**src/rtl/cache_control_nway_pkg.sv**
```systemverilog
// Shared types and tree pseudo-LRU helpers for the N-way cache controller.
package cache_types;

  typedef enum logic [1:0] {
    S_IDLE,
    S_LOOKUP,
    S_WRITEBACK,
    S_FILL
  } state_e;

  localparam int DEF_WAYS = 4;
  localparam int DEF_SETS = 8;
  localparam int MAX_LVL  = 6;
  localparam int PLRU_W   = 63;

  // Heap layout: node n has children 2n+1 (lower) and 2n+2 (upper).
  function automatic int plru_victim(
    input logic [PLRU_W-1:0] bits,
    input int                levels
  );
    int n;
    int v;
    int d;
    n = 0;
    v = 0;
    for (int l = 0; l < MAX_LVL; l++) begin
      if (l < levels) begin
        d = bits[n[5:0]] ? 1 : 0;
        v = (v << 1) | d;
        n = 2 * n + 1 + d;
      end
    end
    return v;
  endfunction

  // Returns {node on way's path, new node value} for one tree node.
  function automatic logic [1:0] plru_touch(
    input int node,
    input int levels,
    input int way
  );
    int n;
    int d;
    logic [1:0] r;
    n = 0;
    r = 2'b00;
    for (int l = 0; l < MAX_LVL; l++) begin
      if (l < levels) begin
        d = (way >> (levels - 1 - l)) & 1;
        if (n == node) r = {1'b1, (d == 0)};
        n = 2 * n + 1 + d;
      end
    end
    return r;
  endfunction

endpackage

```
**src/rtl/cache_control_nway_plru.sv**
```systemverilog
// Per-set binary-tree pseudo-LRU state with a combinational victim
// for the currently indexed set.
module plru_tree
  import cache_types::*;
#(
  parameter int  NUM_WAYS = DEF_WAYS,
  parameter int  NUM_SETS = DEF_SETS,
  localparam int WAY_W    = $clog2(NUM_WAYS),
  localparam int SET_W    = $clog2(NUM_SETS)
) (
  input  logic             clk,
  input  logic             rst,
  input  logic [SET_W-1:0] set_idx,
  input  logic             touch,
  input  logic [WAY_W-1:0] touch_way,
  output logic [WAY_W-1:0] victim_way
);

  logic [NUM_WAYS-2:0] plru_q [NUM_SETS];
  logic [NUM_WAYS-2:0] plru_d;
  logic [PLRU_W-1:0]   cur;
  logic [1:0]          pt;

  always_comb begin
    cur = '0;
    cur[NUM_WAYS-2:0] = plru_q[set_idx];
  end

  assign victim_way = WAY_W'(plru_victim(cur, WAY_W));

  always_comb begin
    plru_d = plru_q[set_idx];
    pt     = 2'b00;
    for (int k = 0; k < NUM_WAYS - 1; k++) begin
      pt = plru_touch(k, WAY_W, int'(touch_way));
      if (pt[1]) plru_d[k] = pt[0];
    end
  end

  always_ff @(posedge clk or posedge rst) begin
    if (rst) begin
      for (int s = 0; s < NUM_SETS; s++) plru_q[s] <= '0;
    end else if (touch) begin
      plru_q[set_idx] <= plru_d;
    end
  end

endmodule

```
**src/rtl/cache_control_nway.sv**
```systemverilog
// Control FSM for an N-way set-associative write-back, write-allocate
// cache: single-cycle hits, invalid-first then tree-PLRU replacement.
module cache_control_nway
  import cache_types::*;
#(
  parameter int  NUM_WAYS = DEF_WAYS,
  parameter int  NUM_SETS = DEF_SETS,
  localparam int WAY_W    = $clog2(NUM_WAYS),
  localparam int SET_W    = $clog2(NUM_SETS)
) (
  input  logic                clk,
  input  logic                rst,
  input  logic [SET_W-1:0]    set_idx,
  input  logic [NUM_WAYS-1:0] way_hit,
  input  logic [NUM_WAYS-1:0] way_valid,
  input  logic [NUM_WAYS-1:0] way_dirty,
  input  logic                upstream_read,
  input  logic                upstream_write,
  output logic                upstream_resp,
  output logic                downstream_read,
  output logic                downstream_write,
  input  logic                downstream_resp,
  output logic                downstream_address_sel,
  output logic [WAY_W-1:0]    way_sel,
  output logic [NUM_WAYS-1:0] line_load_en,
  output logic [NUM_WAYS-1:0] word_write_en,
  output logic [NUM_WAYS-1:0] dirty_load_en,
  output logic                new_dirty
);

  state_e           state_q, state_d;
  logic [WAY_W-1:0] victim_q, victim_d;
  logic [WAY_W-1:0] hit_way, inv_way, plru_way, miss_way;
  logic             any_hit, any_inv, req, touch;

  // Descending scans so the lowest matching index wins.
  always_comb begin
    hit_way = '0;
    inv_way = '0;
    for (int w = NUM_WAYS - 1; w >= 0; w--) begin
      if (way_hit[w])    hit_way = WAY_W'(w);
      if (!way_valid[w]) inv_way = WAY_W'(w);
    end
  end

  assign any_hit  = |way_hit;
  assign any_inv  = ~&way_valid;
  assign miss_way = any_inv ? inv_way : plru_way;
  assign req      = upstream_read | upstream_write;

  plru_tree #(
    .NUM_WAYS(NUM_WAYS),
    .NUM_SETS(NUM_SETS)
  ) u_plru (
    .clk       (clk),
    .rst       (rst),
    .set_idx   (set_idx),
    .touch     (touch),
    .touch_way (hit_way),
    .victim_way(plru_way)
  );

  always_comb begin
    state_d                = state_q;
    victim_d               = victim_q;
    touch                  = 1'b0;
    upstream_resp          = 1'b0;
    downstream_read        = 1'b0;
    downstream_write       = 1'b0;
    downstream_address_sel = 1'b0;
    way_sel                = '0;
    line_load_en           = '0;
    word_write_en          = '0;
    dirty_load_en          = '0;
    new_dirty              = 1'b0;
    unique case (state_q)
      S_IDLE: begin
        if (req) state_d = S_LOOKUP;
      end
      S_LOOKUP: begin
        if (!req) begin
          state_d = S_IDLE;
        end else if (any_hit) begin
          upstream_resp = 1'b1;
          way_sel       = hit_way;
          touch         = 1'b1;
          if (upstream_write) begin
            word_write_en = NUM_WAYS'(1) << hit_way;
            dirty_load_en = NUM_WAYS'(1) << hit_way;
            new_dirty     = 1'b1;
          end
          state_d = S_IDLE;
        end else begin
          victim_d = miss_way;
          if (way_valid[miss_way] && way_dirty[miss_way])
            state_d = S_WRITEBACK;
          else
            state_d = S_FILL;
        end
      end
      S_WRITEBACK: begin
        downstream_write       = 1'b1;
        downstream_address_sel = 1'b1;
        way_sel                = victim_q;
        if (downstream_resp) state_d = S_FILL;
      end
      S_FILL: begin
        downstream_read = 1'b1;
        way_sel         = victim_q;
        if (downstream_resp) begin
          line_load_en  = NUM_WAYS'(1) << victim_q;
          dirty_load_en = NUM_WAYS'(1) << victim_q;
          state_d       = S_LOOKUP;
        end
      end
      default: state_d = S_IDLE;
    endcase
  end

  always_ff @(posedge clk or posedge rst) begin
    if (rst) begin
      state_q  <= S_IDLE;
      victim_q <= '0;
    end else begin
      state_q  <= state_d;
      victim_q <= victim_d;
    end
  end

endmodule

```
**config.mk**
```make
export PLATFORM = ihp-sg13g2
export DESIGN_NAME = cache_control_nway
export DESIGN_NICKNAME = d
export VERILOG_FILES = /design/src/rtl/cache_control_nway_pkg.sv /design/src/rtl/cache_control_nway_plru.sv /design/src/rtl/cache_control_nway.sv
export SDC_FILE = /design/constraint.sdc
export NUM_CORES = 1
export LEC_CHECK = 0
export BUFFER_PORTS_ARGS = -buffer_cell sg13g2_buf_2
export CAP_MARGIN = 20
export CORE_MARGIN = 20
export CORE_UTILIZATION = 40
export DETAILED_ROUTE_END_ITERATION = 8
export GPL_TIMING_DRIVEN = 0
export HOLD_SLACK_MARGIN = 0.03
export SLEW_MARGIN = 10
export SYNTH_ARGS = -nofsm -noshare
export SYNTH_HDL_FRONTEND = slang
export SYNTH_SLANG_ARGS = --single-unit
```
**constraint.sdc**
```tcl
create_clock -name clk -period 1.5 [get_ports clk]
set_input_delay 0.15 -clock clk [delete_from_list [all_inputs] [get_ports clk]]
set_output_delay 0.15 -clock clk [all_outputs]
set_load 0.05 [all_outputs]
```
# Word-level counts from Yosys, hierarchy flattened

Cells that the tools add are included.

Memory bits (read-only): 0
Input port bits: 20
Word-level logic and storage cells: 96
Memory bits (writable): 0
Memories kept: 0
Register bits: 28
Latch bits: 0

Reduce and logical (&&, ||, !) cells: 11
Bitwise logic cells: 4
Magnitude comparators: 4
Add/sub/neg operators: 2
Multiplexer cells: 55
Shift operators: 2
Div/mod/pow operators: 0
$mul: 0
Eq/ne operators: 8

Operators with widths:

| cell                                                       | count |
|---|---|
| logical NOT 32 bit                                         | 3 |
| two-way mux 2 bit                                          | 18 |
| equality test 32 x 2 -> 1 bit, second input constant       | 1 |
| equality test 32 x 3 -> 1 bit, second input constant       | 1 |
| bitwise mux 24 bit                                         | 1 |
| two-way mux 4 bit                                          | 6 |
| two-way mux 1 bit                                          | 19 |
| binary-select mux 3 bit (select 3 bit)                     | 1 |
| demux 3 bit (select 3 bit)                                 | 1 |
| two-way mux 3 bit                                          | 3 |
| case mux 2 bit (4 select lines)                            | 1 |
| case mux 4 bit (2 select lines)                            | 1 |
| left shift 1 x 2 -> 4 bit, first input constant            | 2 |
| less-than comparator 6 x 7 -> 1 bit, second input constant | 1 |
| adder 2 x 6 -> 6 bit, first input constant                 | 1 |
| binary-select mux 1 bit (select 6 bit)                     | 1 |
| inequality test 2 bit, second input constant               | 3 |
| AND reduction 3 bit                                        | 2 |
| binary-select mux 1 bit (select 2 bit)                     | 2 |
| equality test 2 bit, second input constant                 | 2 |
| greater-or-equal comparator 4 bit, second input constant   | 1 |
| less-than comparator 4 x 1 -> 1 bit, second input constant | 1 |
| inverter 3 -> 4 bit                                        | 1 |
| case mux 2 bit (2 select lines)                            | 1 |
| other kinds (11)                                           | 12 |

# Logic depth before layout (Yosys ltp)

Gate-level depths: netlist of run 1.

Depth after elaboration: 18
Mapped depth: 8

# By module

From an unflattened synthesis of run 1, not the netlist that was laid out.

Cell total of the unflattened synthesis: 156
Area total of the unflattened synthesis: 3,053.6 um^2

By module, submodules not included:

| module             | cells each | times used | area an instance (um^2) |
|---|---|---|---|
| plru_tree          | 91         | 1          | 2,224.5 |
| cache_control_nway | 65         | 1          | 829.1 |

# Worst setup path after synthesis of run 1

No wires, ideal clock.

Kind: flip-flop to output port
Start: reg state_q[1]
End: out dirty_load_en[0]
Path slack: -0.177 ns
Arrival: 1.527 ns
Required time: 1.350 ns
Stages on the path, launching flop included: 6
Buffers on the path: 0
Cell sequence: dfrbpq_1 -> and2_1 -> and2_1 -> inv_1 -> nor3_1 -> or2_1

Cells in the longest elaborated chain, start to end: 2

Ends and longest elaborated chain:

| element                                                             | line                      | text |
|---|---|---|
| from (decl)                                                         | cache_control_nway.sv:31  | `state_e state_q, state_d;` |
| from (signal assigned)                                              | cache_control_nway.sv:125 | `state_q <= state_d;` |
| equality test 2 bit or equality test 2 x 1 -> 1 bit (tied branches) | cache_control_nway.sv:76  | `unique case (state_q)` |
| case mux 4 bit (2 select lines) (*)                                 | cache_control_nway.sv:76  |  |
| to (decl)                                                           | cache_control_nway.sv:27  | `output logic [NUM_WAYS-1:0] dirty_load_en,` |

Mark *: on every way between the ends. The rest lies on a longest branch, timed or not.

# Final worst setup path of run 1

Start: reg state_q[0]
End: reg u_plru.plru_q[6] (netlist bit)

Cells in the longest elaborated chain, start to end: 2

Ends and longest elaborated chain:

| element                         | line                          | text |
|---|---|---|
| equality test 2 x 1 -> 1 bit    | cache_control_nway.sv:76      |  |
| two-way mux 1 bit               | cache_control_nway.sv:76      |  |
| to (signal, indexed assignment) | cache_control_nway_plru.sv:44 | `plru_q[set_idx] <= plru_d;` |
| to (decl)                       | cache_control_nway_plru.sv:19 | `logic [NUM_WAYS-2:0] plru_q [NUM_SETS];` |

No other way between the ends.
A chain may end at the register's enable or synchronous reset.

==> results of run 1 <==
==> synthesized netlist by cell type (all sizes together), types with 4 or more instances <==
library cell	number	share of area [%]
a21o	4	1.6
a22oi	5	1.7
dfrbpq	28	44
and2	10	2.9
o21ai	6	1.7
buf	8	4.6
nor3	7	2.3
nor2b	14	4.4
and3	5	2.0
mux2	33	19
nand3	4	1.2
or2	4	1.2
nand2	14	3.2
nor2	10	2.5
inv	6	1.0
nand2b	5	1.4
==> flip-flops by register name, summed over array words and instances (netlist names) <==
name / flops
state_q: 2
u_plru.plru_q: 24
victim_q: 2
==> per-layer routing <==
layer	wire length (um)	GRT usage, %
Metal5	0	0
Metal4	53	0
Metal2	2880	11.0
Metal3	3060	9.40
==> stage by stage <==
| step | setup WS (ns) | hold WS [ns] | instance area [um^2] |
|---|---|---|---|
| final | 0.151 | 0.181 | 3590 |
| after global routing | 0.0228 | 0.186 | 3590 |
| after floorplan | -0.177 | 0.297 | 3140 |
| after CTS | 0.138 | 0.177 | 3590 |
| after detailed placement | 0.0813 | 0.308 | 3510 |
| after global placement | 0.183 | 0.308 | 3460 |
==> layout make-up <==
| cell class | count | area [um^2] |
|---|---|---|
| Clock buffer | 5 | 72.6 |
| Multi-Input combinational cell | 134 | 1590 |
| Fill cell | 445 | 3760 |
| Sequential cell | 28 | 1370 |
| Inverter | 6 | 32.7 |
| Timing Repair Buffer | 43 | 377 |
| Buffer | 8 | 145 |
==> where the power goes <==
| group | internal, W | total [W] | switching [W] |
|---|---|---|---|
| combinational | 0.000378 | 0.000737 | 0.000359 |
| sequential | 0.00147 | 0.00159 | 0.000121 |
| clock | 0.000123 | 0.000276 | 0.000152 |
==> worst min-delay path by stage <==
stage                         to
2_1_floorplan  u_plru.plru_q[16]
3_3_place_gp   u_plru.plru_q[21]
3_5_place_dp   u_plru.plru_q[12]
4_1_cts               state_q[1]
5_1_grt               state_q[1]
6_report              state_q[1]
==> worst max-delay path, delay by kind of cell (launching register included) <==
kind             cells  cell delay (ns)
and+or+nand+nor      5             0.79
DFF                  1             0.23
muxes                1             0.21
==> kinds of logic after synthesis <==
| kind of cell | count (synthesis) | share of synthesized area (%) |
|---|---|---|
| simple gates | 82 | 24.9 |
| mux | 33 | 19.1 |
| flops | 28 | 43.7 |
| compound gates | 19 | 6.59 |
| buf+inv | 14 | 5.67 |
==> flow_metrics.tcl, run 1 <==
set metrics [dict create \
    status "finished, final reports clean" \
    initialDrtViolationCount 59 \
    min_period_over_period_pct 89.9 \
    synth_area_um2 3140 \
    global_route.overflow_total 0 \
    worstMarginPinSlew_ns 0.282 \
    tritoncts_num_sinks 28 \
    postSynthNetCount 196 \
    floorplan.initialDensity_pct 42.7 \
    route.detailed.vias_per_inst 6.31 \
    worst-path-max-fanout 5 \
    place.gp.congestion 0.474 \
    vias_in_the_first_global_route 1506 \
    postRouteAntennaNets 0 \
    most-common-layout-cells "sg13g2_buf_2, sg13g2_mux2_1, sg13g2_dfrbpq_1, sg13g2_nand2_1, sg13g2_nor2b_1" \
    cp_cell_sequence "nor2b_2, nand2b_1, nor2_2, nand2_1, nor2b_1, mux2_1" \
    drt-pass1-iter-count 4 \
    endpoint "u_plru.plru_q[6]" \
    critical_path_class "reg2reg" \
    r2r_cells 6 \
    worst_ir_drop_vdd_uv 6450 \
    vias 1413 \
    tapCellCount 0 \
    synth_seq_cells 28 \
    timing.hold.worst_path_depth 4 \
    cts_max_path_buffers 2 \
    syn_inst 176 \
    die_width_um 129 \
    finalSetupViolCount 0 \
    layout_min_cycle_time_ns 1.35 \
    cts.repair.resized 0 \
    timing.max_slew.rel_slack_pct 88.7 \
    tritoncts "built" \
    h_tree_depth 2 \
    leakagePower_nw 254 \
    cts_setup_buffers 0 \
    critical_path.reg2reg.startpoint "state_q[0]" \
    grt_antenna_before_repair 0 \
    clock_latency_ns 0.20 \
    cts_hold_buffers 0 \
    r2r-end "u_plru.plru_q[6]" \
    max_cap_violations 0 \
    placementRows 22 \
    synth_cell_types 31 \
    sequential_area_share_after_synthesis_pct 43.7 \
    clkSlewWorstSetupHoldPaths_ns 0.05 \
    final.setup_skew_ns 0.00532 \
    final_cells 224 \
    data_required_time_of_the_critical_path_ns 1.58 \
    cp_slowest_cell "sg13g2_dfrbpq_1" \
    insertedDiodeCount 0 \
    clock_tree.root_cell "sg13g2_buf_4" \
    rsz0062_at_grt "false" \
    fp.dieArea_um2 16500 \
    i_o_pin_total 39 \
    grt_start_max_net_pins 9 \
    power-per-cell-area_nw_per_um2 725 \
    detail_route.drc_violations 0 \
    cts-buffers-inserted 5 \
    clock.fmax_mhz 741 \
    syn_avg_cell_area_um2 17.8 \
    place_hpwl_mm 4.84 \
    worstPathArrival_ns 1.43 \
    setup.reg_to_reg.worst_slack_ns 0.15 \
    final-hold-violation-count 0 \
    timing.final.max_slew_violations 0 \
    dp_cells 219 \
    min_path_type "in2reg" \
    setup_tns_ns 0 \
    finish.net_count 246 \
    fanout_violations 0 \
    worstSetupStartpoint "state_q[0]" \
    floorplan.core_area_um2 7340 \
    finish.utilization_pct 48.8 \
    synth_ff_type "sg13g2_dfrbpq_1" \
    most_common_library_cell_in_the_layout_ignoring_fill_and_taps "sg13g2_buf_2" \
    setup.worst_path.end_class "flip-flop" \
    grt_pass1_wl_mm 9.28 \
    chipHeight_um 129 \
    synth_warnings 1 \
    routed_wirelength_mm 6.00 \
    placement.io_buffers 36 \
    wire_per_inst_um 26.8 \
    worstSetupStartpointType "flip-flop" \
    groute.usage.overall_pct 5.06 \
    post_route_cells_drive_above_1_share_pct 24.6 \
    timing.hold.worst.start "downstream_resp" \
    syn_to_final_growth_pct 14.3 \
    post-layout-total-power_w 0.00260 \
    max_stage_delay_ns 0.23 \
]
Power figures use the tool's default switching activity.
==> run 2: changes to the inputs <==
--- a/config.mk
+++ b/config.mk
@@ -14,2 +14,3 @@
 export HOLD_SLACK_MARGIN = 0.03
+export RECOVER_POWER = 100
 export SLEW_MARGIN = 10
--- a/constraint.sdc
+++ b/constraint.sdc
@@ -3,2 +3,2 @@
 set_output_delay 0.15 -clock clk [all_outputs]
-set_load 0.05 [all_outputs]
+set_load 0.005 [all_outputs]
==> run 2 against run 1 <==
Via count down 1.3%. Clock skew increased by 0.0018 ns. Sequential power about the same. Non-clock buffer count is the same. Global-route usage is the same. Count of clock-buffer cells in the layout unchanged. Die area unchanged. Clock power is essentially flat.
==> flow_metrics.tcl, run 2 (synthesized netlist as in run 1, its figures left out) <==
set metrics [dict create \
    max_cap_violations 0 \
    cts_setup_buffers 0 \
    vias 1394 \
    worstMarginPinSlew_ns 0.334 \
    register_area_um2 1370 \
    routed_wirelength_mm 5.96 \
    h_tree_depth 2 \
    fp.dieArea_um2 16500 \
    chipHeight_um 129 \
    final-hold-violation-count 0 \
    reg_top3 "u_plru.plru_q: 24 flops, state_q: 2 flops, victim_q: 2 flops" \
    detail_route.drc_violations 0 \
    timing.final.max_slew_violations 0 \
    dp_cells 219 \
    wire_per_inst_um 26.6 \
    rsz0062_at_grt "false" \
    leakagePower_nw 253 \
    cp_cell_sequence "nor2b_2, nand2b_1, nor2_2, nand2_1, nor2b_1, mux2_1" \
    layout_min_cycle_time_ns 1.34 \
    vias_in_the_first_global_route 1506 \
    grt_start_max_net_pins 9 \
    insertedDiodeCount 0 \
    i_o_pin_total 39 \
    data_required_time_of_the_critical_path_ns 1.58 \
    min_path_type "in2reg" \
    fin_hold_ws_ns 0.182 \
    finalSetupViolCount 0 \
    worstSetupStartpointType "flip-flop" \
    drt-pass1-iter-count 4 \
    tapCellCount 0 \
    die_width_um 129 \
    clock_tree.root_cell "sg13g2_buf_4" \
    min_period_over_period_pct 89.0 \
    groute.usage.overall_pct 5.06 \
    clkSlewWorstSetupHoldPaths_ns 0.05 \
    max_stage_delay_ns 0.23 \
    setup.worst_path.end_class "flip-flop" \
    most-common-layout-cells "sg13g2_mux2_1, sg13g2_buf_1, sg13g2_dfrbpq_1, sg13g2_buf_2, sg13g2_nand2_1" \
    cp_slowest_cell "sg13g2_dfrbpq_1" \
    global_route.overflow_total 0 \
    largest_register_ffs 24 \
    cts.repair.resized 0 \
    route.detailed.vias_per_inst 6.22 \
    floorplan.core_area_um2 7340 \
    final.setup_skew_ns 0.00711 \
    clock_latency_ns 0.20 \
    status "finished, final reports clean" \
    grt_pass1_wl_mm 9.28 \
    power-per-cell-area_nw_per_um2 701 \
    worst-path-max-fanout 5 \
    place_hpwl_mm 4.84 \
    postRouteAntennaNets 0 \
    multi_input_comb_area_um2 1580 \
    cts-buffers-inserted 5 \
    placementRows 22 \
    post_route_cells_drive_above_1_share_pct 14.7 \
    grt_antenna_before_repair 0 \
    placement.io_buffers 36 \
    worstPathArrival_ns 1.41 \
    syn_to_final_growth_pct 12.3 \
    place.gp.congestion 0.474 \
    setup_tns_ns 0 \
    tritoncts "built" \
    cts_hold_buffers 0 \
    critical_path_class "reg2reg" \
    final_cells 224 \
    finish.net_count 246 \
    tritoncts_num_sinks 28 \
    cts_max_path_buffers 2 \
    nFillCells 457 \
    floorplan.initialDensity_pct 42.7 \
    timing.max_slew.rel_slack_pct 86.7 \
    initialDrtViolationCount 51 \
    max_flop_register "u_plru.plru_q" \
    fanout_violations 0 \
    clock.fmax_mhz 749 \
    worst_ir_drop_vdd_uv 6050 \
    most_common_library_cell_in_the_layout_ignoring_fill_and_taps "sg13g2_mux2_1" \
]
## run 2: power by group
part	internal, W	switching [W]
Sequential	0.00147	0.000120
Combinational	0.000356	0.000251
Clock	0.000123	0.000152
Total	0.00194	0.000524
## run 2: area by class of cell
cell class / instances / area share [%]
flip-flops and latches: 28 / 38.9
clock buffers: 5 / 2.06
multi-input cells: 134 / 44.9
repair buffers: 43 / 9.78
plain buffers: 8 / 3.45
inverters: 6 / 0.927
## run 2: final timing paths
kind	from	endpoint	slack, ns	depth (start not counted)
setup / recovery	state_q[0]	u_plru.plru_q[7]	0.16	6
hold / removal	downstream_resp	state_q[1]	0.18	4
setup reg to reg	state_q[0]	u_plru.plru_q[7]	0.16	6
hold reg to reg	u_plru.plru_q[21]	u_plru.plru_q[21]	0.32	1
max in group asynchronous	rst	u_plru.plru_q[17]	0.53	5
min in group asynchronous	rst	u_plru.plru_q[9]	0.41	3
## run 2: through the flow
stage | setup slack, ns | total power (W) | area [um^2] | utilization [%]
after floorplan | 0.394 | 0.00204 | 3140 | -
after global placement | 0.183 | 0.00222 | 3460 | 47.2
after detailed placement | 0.0813 | 0.00224 | 3510 | 47.9
after CTS | 0.138 | 0.00251 | 3590 | 48.8
after global routing | 0.0419 | 0.00260 | 3520 | 48.0
final | 0.165 | 0.00247 | 3520 | 48.0
## run 2: critical path, delay by kind of cell (launching register included)
kind | cells | cell delay, ns
mux | 1 | 0.21
simple gates | 5 | 0.77
flops | 1 | 0.23
## run 2: layer usage
metal / wire length (um) / global-route usage (%) / vias up
Metal4: 142 / 0 / 0
Metal5: 0 / 0 / -
Metal1: - / - / 740
Metal3: 3030 / 9.40 / 14
Metal2: 2780 / 11.0 / 640
